==> src/rtl/spi_slave.sv <==
// SPI mode-0 slave. SCK/CSN/MOSI are oversampled in the clk domain; frames of
// up to 32 bits are received into rx_data, and tx_data is shifted out MSB-first.
module spi_slave #(
    parameter int SYNC_STAGES = 2
) (
    input  logic        clk,
    input  logic        reset,
    input  logic        spi_sck,
    input  logic        spi_csn,
    input  logic        spi_mosi,
    output logic        spi_miso,
    input  logic [31:0] tx_data,
    output logic [31:0] rx_data,
    output logic [5:0]  rx_nbits,
    output logic        rx_valid,
    output logic        rx_overflow,
    output logic        busy
);

    localparam logic [1:0] IDLE   = 2'd0;
    localparam logic [1:0] ACTIVE = 2'd1;
    localparam logic [1:0] DONE   = 2'd2;

    logic [SYNC_STAGES-1:0] sck_sync_q, csn_sync_q, mosi_sync_q;
    logic                   sck_prev_q, csn_prev_q;
    logic                   sck_s, csn_s, mosi_s;
    logic                   sck_rise, sck_fall, csn_fall, csn_rise;

    logic [1:0]  state_q, state_d;
    logic [31:0] tx_sr_q, tx_sr_d;
    logic [31:0] rx_sr_q, rx_sr_d;
    logic [5:0]  cnt_q, cnt_d;
    logic        ovf_q, ovf_d;
    logic [31:0] rx_data_q, rx_data_d;
    logic [5:0]  rx_nbits_q, rx_nbits_d;
    logic        rx_ovf_q, rx_ovf_d;
    logic        rx_valid_q, rx_valid_d;

    // Synchronizers idle at the bus rest levels so reset never fakes an edge.
    always_ff @(posedge clk or posedge reset) begin
        if (reset) begin
            sck_sync_q  <= '0;
            csn_sync_q  <= '1;
            mosi_sync_q <= '0;
            sck_prev_q  <= 1'b0;
            csn_prev_q  <= 1'b1;
        end else begin
            sck_sync_q  <= {sck_sync_q[SYNC_STAGES-2:0], spi_sck};
            csn_sync_q  <= {csn_sync_q[SYNC_STAGES-2:0], spi_csn};
            mosi_sync_q <= {mosi_sync_q[SYNC_STAGES-2:0], spi_mosi};
            sck_prev_q  <= sck_s;
            csn_prev_q  <= csn_s;
        end
    end

    assign sck_s    = sck_sync_q[SYNC_STAGES-1];
    assign csn_s    = csn_sync_q[SYNC_STAGES-1];
    assign mosi_s   = mosi_sync_q[SYNC_STAGES-1];
    assign sck_rise = sck_s & ~sck_prev_q;
    assign sck_fall = ~sck_s & sck_prev_q;
    assign csn_fall = ~csn_s & csn_prev_q;
    assign csn_rise = csn_s & ~csn_prev_q;

    always_comb begin
        state_d    = state_q;
        tx_sr_d    = tx_sr_q;
        rx_sr_d    = rx_sr_q;
        cnt_d      = cnt_q;
        ovf_d      = ovf_q;
        rx_data_d  = rx_data_q;
        rx_nbits_d = rx_nbits_q;
        rx_ovf_d   = rx_ovf_q;
        rx_valid_d = 1'b0;
        case (state_q)
            IDLE: begin
                if (csn_fall) begin
                    state_d = ACTIVE;
                    tx_sr_d = tx_data;
                    rx_sr_d = '0;
                    cnt_d   = '0;
                    ovf_d   = 1'b0;
                end
            end
            ACTIVE: begin
                if (sck_rise) begin
                    rx_sr_d = {rx_sr_q[30:0], mosi_s};
                    if (cnt_q == 6'd32) ovf_d = 1'b1;
                    else                cnt_d = cnt_q + 6'd1;
                end
                if (sck_fall) tx_sr_d = {tx_sr_q[30:0], 1'b0};
                // Results latch from the _d values so a coincident last SCK edge counts.
                if (csn_rise) begin
                    state_d    = DONE;
                    rx_data_d  = rx_sr_d;
                    rx_nbits_d = cnt_d;
                    rx_ovf_d   = ovf_d;
                    rx_valid_d = 1'b1;
                end
            end
            DONE:    state_d = IDLE;
            default: state_d = IDLE;
        endcase
    end

    always_ff @(posedge clk or posedge reset) begin
        if (reset) begin
            state_q    <= IDLE;
            tx_sr_q    <= '0;
            rx_sr_q    <= '0;
            cnt_q      <= '0;
            ovf_q      <= 1'b0;
            rx_data_q  <= '0;
            rx_nbits_q <= '0;
            rx_ovf_q   <= 1'b0;
            rx_valid_q <= 1'b0;
        end else begin
            state_q    <= state_d;
            tx_sr_q    <= tx_sr_d;
            rx_sr_q    <= rx_sr_d;
            cnt_q      <= cnt_d;
            ovf_q      <= ovf_d;
            rx_data_q  <= rx_data_d;
            rx_nbits_q <= rx_nbits_d;
            rx_ovf_q   <= rx_ovf_d;
            rx_valid_q <= rx_valid_d;
        end
    end

    assign spi_miso    = (state_q == ACTIVE) & tx_sr_q[31];
    assign busy        = (state_q == ACTIVE);
    assign rx_data     = rx_data_q;
    assign rx_nbits    = rx_nbits_q;
    assign rx_overflow = rx_ovf_q;
    assign rx_valid    = rx_valid_q;

endmodule
==> config.mk <==
export PLATFORM = asap7
export DESIGN_NAME = spi_slave
export DESIGN_NICKNAME = d
export VERILOG_FILES = /design/src/rtl/spi_slave.sv
export SDC_FILE = /design/constraint.sdc
export NUM_CORES = 1
export LEC_CHECK = 0
export BUFFER_PORTS_ARGS = -buffer_cell BUFx4_ASAP7_75t_R
export CORE_ASPECT_RATIO = 1.5
export CORE_MARGIN = 3
export CORE_UTILIZATION = 25
export CORNER = TC
export DETAILED_ROUTE_END_ITERATION = 12
export HOLD_SLACK_MARGIN = 8.0
export PLACE_DENSITY = 0.51
export SYNTH_ARGS = -nofsm -noshare
export SYNTH_HDL_FRONTEND = slang
export SYNTH_SLANG_ARGS = --single-unit
==> constraint.sdc <==
# times in ps, capacitances in fF
create_clock -name clk -period 595 [get_ports clk]
set_input_delay 29.75 -clock clk [delete_from_list [all_inputs] [get_ports clk]]
set_output_delay 29.75 -clock clk [all_outputs]
set_load 1 [all_outputs]
Word-level counts from Yosys, hierarchy flattened
Index checks and enable logic that the tools add are counted.
{"block": "word_totals", "reg_bits": 121, "output_inout_bits": 42, "wordCells": 54}
{"block": "op_classes", "add_sub_neg": 1, "eq_ne": 5, "n_mux": 19, "bitwise_logic": 9, "reduce_logical": 6}
{"cell": "$mux 32", "n": 4}
{"cell": "$pmux 32 s2", "n": 2}
{"cell": "$mux 6", "n": 3}
{"cell": "$pmux 6 s2", "n": 1}
{"cell": "$add 6x1->6 const B", "n": 1}
{"cell": "$eq 6x6->1 const B", "n": 1}
{"cell": "$reduce_and 2->1", "n": 3}
{"cell": "$and 1x1->1", "n": 5}
{"cell": "$mux 1", "n": 5}
{"cell": "$mux 2", "n": 2}
{"cell": "$ne 2x1->1 const B", "n": 2}
{"cell": "$not 1->1", "n": 4}
{"cell": "$pmux 2 s2", "n": 1}
{"cell": "$reduce_and 3->1", "n": 1}
{"cell": "$eq 2x1->1 const B", "n": 1}
{"cell": "$logic_not 2->1", "n": 1}
{"cell": "$ne 2x2->1 const B", "n": 1}
{"cell": "$pmux 1 s2", "n": 1}
{"cell": "$reduce_bool 2->1", "n": 1}

Depth between registers and ports, before layout
Gate-level depths: netlist of run 1.
{"block": "logic_depth", "depth_word": 4, "ltp_mapped": 6}

Worst setup path before layout of run 1
Ideal clock, no wire load.
{"block": "synth_timing", "path_kind": "register -> register", "start": "register sck_sync_q[1]", "end": "register rx_sr_q[31]", "arrival_ps": 231.3, "path_slack_ps": 336.0, "path_stages_with_launch": 7, "n_path_buf": 2, "period_less_slack_ps": 259.0, "cell_sequence": "DFFASRHQNx1 -> INVx2 -> AND2x2 -> OA211x2 -> BUFx2 -> BUFx3 -> OAI22x1"}
{"block": "synth_via", "elab_chain_cells": 3}
{"item": "from (decl)", "line_no": "24", "text": "logic [SYNC_STAGES-1:0] sck_sync_q, csn_sync_q, mosi_sync_q;"}
{"item": "from (signal assigned)", "line_no": "48", "text": "sck_sync_q <= {sck_sync_q[SYNC_STAGES-2:0], spi_sck};"}
{"item": "$and 1x1->1", "line_no": "59", "text": "assign sck_rise = sck_s & ~sck_prev_q;"}
{"item": "$mux 32", "line_no": "85", "text": "if (sck_rise) begin"}
{"item": "$pmux 32 s2", "line_no": "74", "text": "case (state_q)"}
{"item": "to (signal assigned)", "line_no": "119", "text": "rx_sr_q <= rx_sr_d;"}
{"item": "to (decl)", "line_no": "31", "text": "logic [31:0] rx_sr_q, rx_sr_d;"}
No other way between the ends.
A chain may end at the register's enable or synchronous reset.

Final worst setup path of run 1
{"block": "layout_timing", "start": "register state_q[0]", "end": "register rx_sr_q[0]"}
{"block": "layout_via", "elab_chain_cells": 3, "elab_cells_between_ends": 6}
{"item": "from (decl)", "line_no": "29", "text": "logic [1:0] state_q, state_d;"}
{"item": "from (signal assigned)", "line_no": "117", "text": "state_q <= state_d;"}
{"item": "$eq 2x1->1 / $logic_not 2->1 (equally long branches)", "line_no": "74"}
{"item": "$reduce_bool 2->1 (no source line) / $ne 2x2->1 (equally long branches)"}
{"item": "$reduce_and 2->1 (no source line)"}
Several ways; a longest one is shown, not always the timed one.

==> results of run 1 <==
where the power goes:
part / internal, W / total, W / switching [W]
logic: 0.0000893 / 0.000182 / 0.0000923
clock network: 0.000219 / 0.000348 / 0.000129
registers: 0.000233 / 0.000248 / 0.0000147
how the worst max path moves through the flow:
stage,to,from,slack [ps]
2_1_floorplan,csn_prev_q,reset,101
4_1_cts,tx_sr_q[24],state_q[0],211
5_1_grt,rx_sr_q[0],state_q[0],196
6_report,rx_sr_q[0],state_q[0],210
3_5_place_dp,rx_nbits[0],state_q[0],213
3_3_place_gp,rx_nbits[0],state_q[0],212
registers in the layout (all words and copies together) (netlist names), 2 cells and up:
signal	flops
sck_sync_q	2
rx_sr_q	32
tx_sr_q	32
cnt_q	6
mosi_sync_q	2
rx_data	32
state_q	2
rx_nbits	6
csn_sync_q	2
worst min-delay path, stage by stage:
cell	delay, ps
BUFx2	15
BUFx4	25
INVx3	44
per-stage QoR:
| step | cell area, µm² | power, W | worst slack, ps | hold slack (ps) |
|---|---|---|---|---|
| 2_1_floorplan | 95.75 | 0.0003864 | 101.0 | 19.37 |
| 3_3_place_gp | 105.2 | 0.0004349 | 211.6 | 42.48 |
| 3_5_place_dp | 105.2 | 0.0004351 | 213.3 | 42.46 |
| 4_1_cts | 113.3 | 0.0007883 | 210.6 | 12.69 |
| 5_1_grt | 113.3 | 0.0008071 | 196.4 | 11.75 |
| 6_report | 113.3 | 0.0007778 | 210.1 | 3.141 |
layout make-up:
| cell class | count | area share |
|---|---|---|
| Sequential cell | 121 | 0.4049 |
| Multi-Input combinational cell | 318 | 0.3192 |
| Timing Repair Buffer | 102 | 0.08753 |
| Clock buffer | 21 | 0.05239 |
| Tie cell | 121 | 0.04672 |
| Tap cell | 170 | 0.04376 |
| Inverter | 90 | 0.03591 |
| Clock inverter | 11 | 0.009525 |
cell families (layout without fill, tap and decap cells):
group,after synthesis,count (layout)
buffers and inverters,146,224
DFF,121,121
other,1,121
xor gates and xnor gates,2,2
AOI/OAI and AO/OA,220,220
and+or+nand+nor,96,96
layer usage:
metal / share of wire / routed length, µm / track usage
M7: 0 / 0 / 0
M5: 0.052 / 116 / 0.01852
M6: 0 / 0 / 0
M4: 0.099 / 221 / 0.02253
M3: 0.49 / 1088 / 0.08193
M2: 0.36 / 812 / 0.08716
cell usage in the layout, fill, tap and decap left out, types with 3 or more instances in the layout:
| master | count |
|---|---|
| AND2x2 | 4 |
| AND3x1 | 37 |
| AO21x1 | 68 |
| AO221x1 | 32 |
| AOI211x1 | 34 |
| AOI21x1 | 4 |
| BUFx16f | 16 |
| BUFx2 | 15 |
| BUFx3 | 9 |
| BUFx4 | 78 |
| BUFx8 | 3 |
| DFFASRHQNx1 | 121 |
| INVx1 | 83 |
| INVx2 | 5 |
| INVx4 | 5 |
| INVx5 | 4 |
| NAND2x1 | 8 |
| OA211x2 | 5 |
| OA21x2 | 36 |
| OAI22x1 | 35 |
| OR3x1 | 36 |
| OR4x1 | 3 |
| TIEHIx1 | 121 |
==> flow_summary.yaml, run 1 <==
status:
  status: "finished clean"
detailed_routing:
  first_pass_iters: 4
  avgViaCountPerCell: 6.606
  wl_um: 2238
  avgRoutedWirePerCell_um: 2.346
  vias: 6302
  drcViolationCount: 0
  drt_iter0_drc: 191
  final_antenna_net_count: 0
floorplan:
  die_h_um: 29.30
  num_rows: 85
  die_w_um: 21.53
  floorplan.core_area_um2: 355.7
  initial_utilization: 0.2544
  die_area_um2: 631.0
  top_level_ports: 79
yosys:
  synth.ff_latch_count: 121
  ys_seq_area_frac: 0.5068
  yosys.area_share.simple: 0.09570
  synthTopCellsByCount: "121 x DFFASRHQNx1, 85 x INVx1, 68 x AO21x1, 44 x BUFx2, 37 x AND3x1"
  synth_comb_area_leader: "compound AO/OA/AOI/OAI gates"
  netlist.area_leader.share: 0.5068
  synth_compound_area_frac: 0.3003
  yosys.area.top_type: "DFFASRHQNx1"
  ys.flop_type: "DFFASRHQNx1"
  synth_area_leaders: "DFFASRHQNx1 51%, AO21x1 6.6%, AOI211x1 6.6%, OAI22x1 5.6%, AO221x1 5.2%"
  synth_area_per_cell_um2: 0.1544
  yosysMostFrequentCell: "DFFASRHQNx1"
  synthCells: 586
  synth_cell_type_count: 32
  yosys_warnings: 1
  async_reset_ff_frac: 1.000
  synthAdderAreaFrac: 0
  synth_area_um2: 90.50
  synth-xor-area-share: 0.003544
critical_path:
  cp_slowest_cell: "NAND2x2"
  r2r_cells: 5
  cp_num_buf_inv: 2
  reg2reg_slack_ps: 210
  path_common_cell: "INVx2"
  startpoint_type: "flop"
  r2r-end: "rx_sr_q[0]"
  end_kind: "flop"
  slowest_delay_ps: 102
  crit_chain: "INVx2, NAND2x1, INVx2, NAND2x2, OAI22x1"
  cp.arrival_ps: 448
  worstPathRequired_ps: 658
  path_depth: 5
  critPathKind: "flop to flop"
  crit_fanout: 37
  crit_family: "simple AND/OR/NAND/NOR gates"
  regToRegStartpoint: "state_q[0]"
clock_network:
  clk_latency_ps: 79
  cts_tree: "done"
  ctsHoldBuffers: 14
  post_cts.repair.setup_buffers: 0
  cts.sinks: 121
  cts_buffers: 17
  clk_path_buf_depth: 2
  path_clk_slew_ps: 13
  cts_root_buf: "BUFx8"
  cts-resized-gates: 0
  htree_levels: 4
timing:
  grt_setup_unrepaired: "false"
  post-route-period-util: 0.6469
  tightest_slew_ps: 251.7
  max-slew-margin-rel: 0.2134
  setup_violations: 0
  period_minus_slack_ps: 384.9
  fmax_ghz: 2.598
  drv_slew: 0
  setup_tns_ps: 0
  finalClockSkew_ps: 6.328
  hold_viol: 0
pwr:
  cellPowerDensity_nw_per_um2: 6867
  leakage_nw: 75.97
  peakVddDrop_mv: 2.712
placed_design:
  dpl.cell_count: 908
  io_buffers: 78
  dp_hpwl_um: 1474
  gp_congestion: 0.5151
cells_and_area:
  final.fill_count: 1650
  multi_input_area_um2: 36.16
  antenna_cells: 0
  area_growth_pct: 25.17
  utilization: 0.3185
  regArea_um2: 45.87
  drive_gt1_frac: 0.2436
  fin_nets: 808
  final_cells: 954
global_route:
  grt_use_total: 0.04283
  grt_start_max_net_pins: 73
  grt_pass1_wl_um: 3384
  grt.overflow.total: 0
  grt_pass1_vias: 5799
worst_hold_path:
  min_path_type: "primary input to asynchronous set/reset pin"
job:
  maxCapViolations: 0
No activity file was read; power rests on OpenSTA's default activity.
==> run 2: changes to the inputs <==
- ABC_AREA: unset -> 1
- PLACE_DENSITY: 0.51 -> 0.52
- clock period: 595 -> 313 ps (I/O delays scaled with it)
==> flow_summary.yaml, run 2 <==
status:
  status: "finished clean"
yosys:
  netlist.area_leader.share: 0.5033
  synth_area_per_cell_um2: 0.1444
  yosys.area.top_type: "DFFASRHQNx1"
  synthTopCellsByCount: "121 x DFFASRHQNx1, 121 x INVx1, 106 x NOR2x1, 97 x AO21x1, 40 x OAI21x1"
  ys_seq_area_frac: 0.5033
  yosys_warnings: 1
  synthCells: 631
  synth_area_um2: 91.14
  ys.flop_type: "DFFASRHQNx1"
  synth_area_leaders: "DFFASRHQNx1 50%, NOR2x1 10%, AO21x1 9.3%, INVx1 5.8%, OAI21x1 5.1%"
  async_reset_ff_frac: 1.000
  synth_cell_type_count: 28
  synth.ff_latch_count: 121
global_route:
  grt_start_max_net_pins: 73
  grt.overflow.total: 0
  grt_pass1_vias: 5776
  grt_use_total: 0.03614
  grt_pass1_wl_um: 2920
floorplan:
  initial_utilization: 0.2554
  floorplan.core_area_um2: 356.9
  die_w_um: 21.59
  num_rows: 85
  die_area_um2: 634.4
  top_level_ports: 79
  die_h_um: 29.38
detailed_routing:
  drt_iter0_drc: 116
  vias: 5989
  wl_um: 1829
  final_antenna_net_count: 0
  avgViaCountPerCell: 5.484
  top_layer: "M5"
  wl_m2_um: 690
  first_pass_iters: 3
  wl_m4_um: 164
  avgRoutedWirePerCell_um: 1.675
  drcViolationCount: 0
  dr_wl_m3_um: 912
timing:
  hold_viol: 0
  grt_setup_unrepaired: "false"
  drv_slew: 0
  fin_ws_ps: 28.51
  post-route-period-util: 0.9089
  setup_violations: 0
  finalClockSkew_ps: 5.648
  hold_ws_ps: 10.52
  fmax_ghz: 3.515
  tightest_slew_ps: 141.7
  period_minus_slack_ps: 284.5
  max-slew-margin-rel: 0.5573
  setup_tns_ps: 0
placed_design:
  gp_congestion: 0.5254
  io_buffers: 78
  place_ws_ps: 54.32
  dp_hpwl_um: 1268
cells_and_area:
  utilization: 0.3393
  multi_input_area_um2: 35.66
  antenna_cells: 0
  area_growth_pct: 32.86
  drive_gt1_frac: 0.2722
  final.fill_count: 1717
  layout_common_cells: "121 x DFFASRHQNx1, 121 x TIEHIx1, 120 x INVx1, 106 x NOR2x1, 96 x AO21x1"
  regArea_um2: 45.87
  fin_nets: 946
pwr:
  leakage_nw: 89.82
  peakVddDrop_mv: 5.213
  cellPowerDensity_nw_per_um2: 11960
  p_total_w: 0.001449
critical_path:
  cp_slowest_cell: "DFFASRHQNx1"
  crit_fanout: 35
  end_kind: "primary output"
  crit_chain: "INVx2, NOR2x2, BUFx16f, AND2x4, BUFx4"
  worstPathRequired_ps: 297
  startpoint_type: "flop"
  slowest_delay_ps: 59
  critPathKind: "flop to primary output"
  cp.arrival_ps: 269
job:
  maxCapViolations: 0
clock_network:
  htree_levels: 4
  clk_latency_ps: 78
  path_clk_slew_ps: 12
  cts_buffers: 17
  cts_tree: "done"
  clk_path_buf_depth: 2
  cts_root_buf: "BUFx8"
  cts.sinks: 121
worst_hold_path:
  min_path_type: "primary input to asynchronous set/reset pin"
-- run 2: changes by cell type in the layout (fill, tap and decap cells not counted), sizes merged, moves of 34 or more --
cell	delta
OR3	-35
NOR2	+106
NAND2	+36
BUF	+76
AOI211	-34
OAI21	+38
AND3	-35
OA21	-35
-- run 2: worst max-delay path: cells and delay by family, from the launching register on --
kind / cells / cell delay, ps
buf+inv: 3 / 70
flops: 1 / 59
simple gates: 2 / 51
-- run 2: logic make-up (layout without fill, tap and decap cells) --
kind of cell              Yosys count  count (layout)  synth area share
AOI/OAI and AO/OA                 181             181            0.2068
xor gates and xnor gates            2               2          0.003519
buffers and inverters             162             333            0.1057
DFF                               121             121            0.5033
other                               1             121         0.0004799
and+or+nand+nor                   164             164            0.1801
-- run 2: final timing paths --
path,startpoint,to,slack [ps],cells past startpoint
worst max-delay path,state_q[1],spi_miso,29,5
worst max register to register,state_q[0],rx_data[25],46,5
worst min-delay path,reset,tx_sr_q[25],11,5
worst min register to register,sck_sync_q[0],sck_sync_q[1],47,1
min in group clk,tx_data[13],tx_sr_q[13],13,6
max in group asynchronous,reset,tx_sr_q[1],233,5
-- run 2: power breakdown --
group	switching, W	internal, W
combinational	0.000202	0.000142
clock	0.000227	0.000448
sequential	0.0000356	0.000393
total	0.000465	0.000983
-- run 2: cell type report --
class | instances | area share
multi-input combinational | 347 | 0.2945
timing repair buffer | 175 | 0.1357
sequential | 121 | 0.3788
inverter | 126 | 0.04672
tap | 170 | 0.04094
tie | 121 | 0.04371
clock inverter | 8 | 0.005539
clock buffer | 24 | 0.05406
-- run 2: routing by layer --
layer | vias to the layer above | global-route usage
M7 | - | 0
M4 | 47 | 0.01927
M3 | 167 | 0.07071
M1 | 2406 | -
M2 | 3369 | 0.07269
M5 | 0 | 0.01414
M6 | 0 | 0
-- run 2: what timing repair did --
| item | 4_1_cts | 5_1_grt |
|---|---|---|
| cloned | 0 | 1 |
| hold buffers | 79 | 0 |
| pin swaps | 0 | 1 |
| resized for setup | 2 | 3 |
| setup buffers | 0 | 1 |
| endpoints found under the hold margin | 65 | 0 |
| setup endpoints to repair | 1 | 1 |
-- run 2: stage by stage --
stage,cells,area [µm²]
after CTS,1090,120.7
after floorplan,751,96.40
after detailed placement,979,107.6
final,1092,121.1
after global routing,1092,121.1
after global placement,979,107.6
==> run 3: changes to the inputs <==
- BUFFER_PORTS_ARGS: -buffer_cell BUFx4_ASAP7_75t_R -> unset
- DONT_BUFFER_PORTS: unset -> 1
- PLACE_DENSITY: 0.52 -> 0.5
- clock period: 313 -> 260 ps (I/O delays scaled with it)
==> flow_summary.yaml, run 3 (synthesized netlist as in run 2, its figures left out) <==
status:
  status: "finished clean"
floorplan:
  initial_utilization: 0.2554
  floorplan.core_area_um2: 356.9
  num_rows: 85
  die_area_um2: 634.4
  die_w_um: 21.59
  top_level_ports: 79
  die_h_um: 29.38
timing:
  drv_slew: 0
  setup_violations: 0
  grt_setup_unrepaired: "true"
  period_minus_slack_ps: 257.7
  post-route-period-util: 0.9912
  finalClockSkew_ps: 7.069
  hold_ws_ps: 13.21
  hold_viol: 0
  max-slew-margin-rel: 0.4812
  setup_tns_ps: 0
  fin_ws_ps: 2.284
  fmax_ghz: 3.880
  tightest_slew_ps: 166.0
critical_path:
  crit_fanout: 24
  crit_chain: "NOR2x2, BUFx12f, NOR2x1, BUFx2, AO21x1, BUFx2, OAI21x1, BUFx2"
  reg2reg_slack_ps: 2
  worstPathRequired_ps: 317
  cp.arrival_ps: 315
  startpoint_type: "flop"
  cp_slowest_cell: "DFFASRHQNx1"
  r2r-end: "tx_sr_q[3]"
  critPathKind: "flop to flop"
  slowest_delay_ps: 68
  path_common_cell: "BUFx2"
  regToRegStartpoint: "state_q[0]"
  end_kind: "flop"
  r2r_cells: 8
pwr:
  combPwrFrac: 0.256
  seqPwrFrac: 0.301
  internal-power_w: 0.001147
  cellPowerDensity_nw_per_um2: 14500
  p_total_w: 0.001722
  peakVddDrop_mv: 5.547
  leakage_nw: 82.35
  clock_power_share: 0.443
  switching_share: 0.3342
  switchingPower_w: 0.0005756
clock_network:
  cts.sinks: 121
  clk_path_buf_depth: 2
  cts_root_buf: "BUFx8"
  path_clk_slew_ps: 13
  clk_latency_ps: 80
  htree_levels: 4
  cts_tree: "done"
  cts_buffers: 17
detailed_routing:
  avgRoutedWirePerCell_um: 1.759
  drt_iter0_drc: 139
  avgViaCountPerCell: 5.565
  final_antenna_net_count: 0
  drcViolationCount: 0
  first_pass_iters: 3
  vias: 6099
  wl_um: 1928
cells_and_area:
  drive_gt1_frac: 0.2754
  design_area_um2: 118.8
  area_growth_pct: 30.35
  fin_nets: 952
  layout_commonest_cell: "BUFx2"
  antenna_cells: 0
  layout_common_cells: "153 x BUFx2, 121 x DFFASRHQNx1, 121 x TIEHIx1, 120 x INVx1, 106 x NOR2x1"
placed_design:
  dp_hpwl_um: 1315
  io_buffers: 0
  place_ws_ps: 17.72
  gp_congestion: 0.5224
  place_area_um2: 100.8
worst_hold_path:
  hp-start: "tx_data[0]"
  min_path_type: "primary input to flop"
  hold_depth: 7
  min_to: "tx_sr_q[0]"
global_route:
  grt_pass1_wl_um: 3064
  m2_usage: 0.07429
  use_m4: 0.02088
  m3_usage: 0.07696
  grt_use_total: 0.03834
  grt-busiest-layer: "M3"
  grt.overflow.total: 0
  grt_start_max_net_pins: 37
  grt_pass1_vias: 5872
job:
  maxCapViolations: 0
## run 3: cell types whose count changed in the layout (fill, tap and decap cells not counted), sizes merged
| cell | change |
|---|---|
| INV | +2 |
| BUF | +2 |
## run 3: power groups by stage
stage,clock [W],sequential (W),combinational (W)
6_report,0.000763,0.000518,0.000441
5_1_grt,0.000799,0.000522,0.000470
4_1_cts,0.000778,0.000518,0.000441
3_5_place_dp,0,0.000524,0.000372
3_3_place_gp,0,0.000525,0.000369
2_1_floorplan,0,0.000516,0.000348
## run 3: metrics by stage
stage,cells,utilization
finish,1096,0.3328
global route,1096,0.3328
CTS,1096,0.3320
detailed placement,914,0.2824
global placement,914,0.2824
floorplan,751,-
## run 3: metal layers
metal	share of wire	up-vias	wire, µm
M1	-	2415	-
M2	0.38	3444	728
M3	0.50	184	958
M4	0.090	56	174
M5	0.035	0	68
M6	0	0	0
M7	0	-	0
## run 3: worst max-delay path by stage
| stage | start | endpoint | depth (start not counted) |
|---|---|---|---|
| floorplan | reset | csn_prev_q | 1 |
| global placement | state_q[0] | tx_sr_q[0] | 6 |
| detailed placement | csn_sync_q[1] | tx_sr_q[14] | 5 |
| CTS | state_q[0] | tx_sr_q[4] | 7 |
| global route | csn_sync_q[1] | tx_sr_q[4] | 6 |
| finish | state_q[0] | tx_sr_q[3] | 8 |
## run 3: repair_timing
action | CTS | global route
resized for setup | 0 | 5
setup buffers | 1 | 0
setup endpoints to repair | 1 | 26
hold buffers | 152 | 0
hold endpoints to repair | 92 | 0
## run 3: cell type report
type	instances	area (µm²)
Fill cell	1698	238.1
Sequential cell	121	45.87
Multi-Input combinational cell	347	35.60
Timing Repair Buffer	181	14.78
Clock buffer	20	5.788
Inverter	126	5.657
Tie cell	121	5.293
Tap cell	170	4.957
Clock inverter	10	0.8456
## run 3: worst max-delay path: cells and delay by family, from the launching register on
family / cells / cell delay (ps)
buf+inv: 4 / 86
simple gates: 2 / 39
flops: 1 / 68
compound gates: 2 / 32
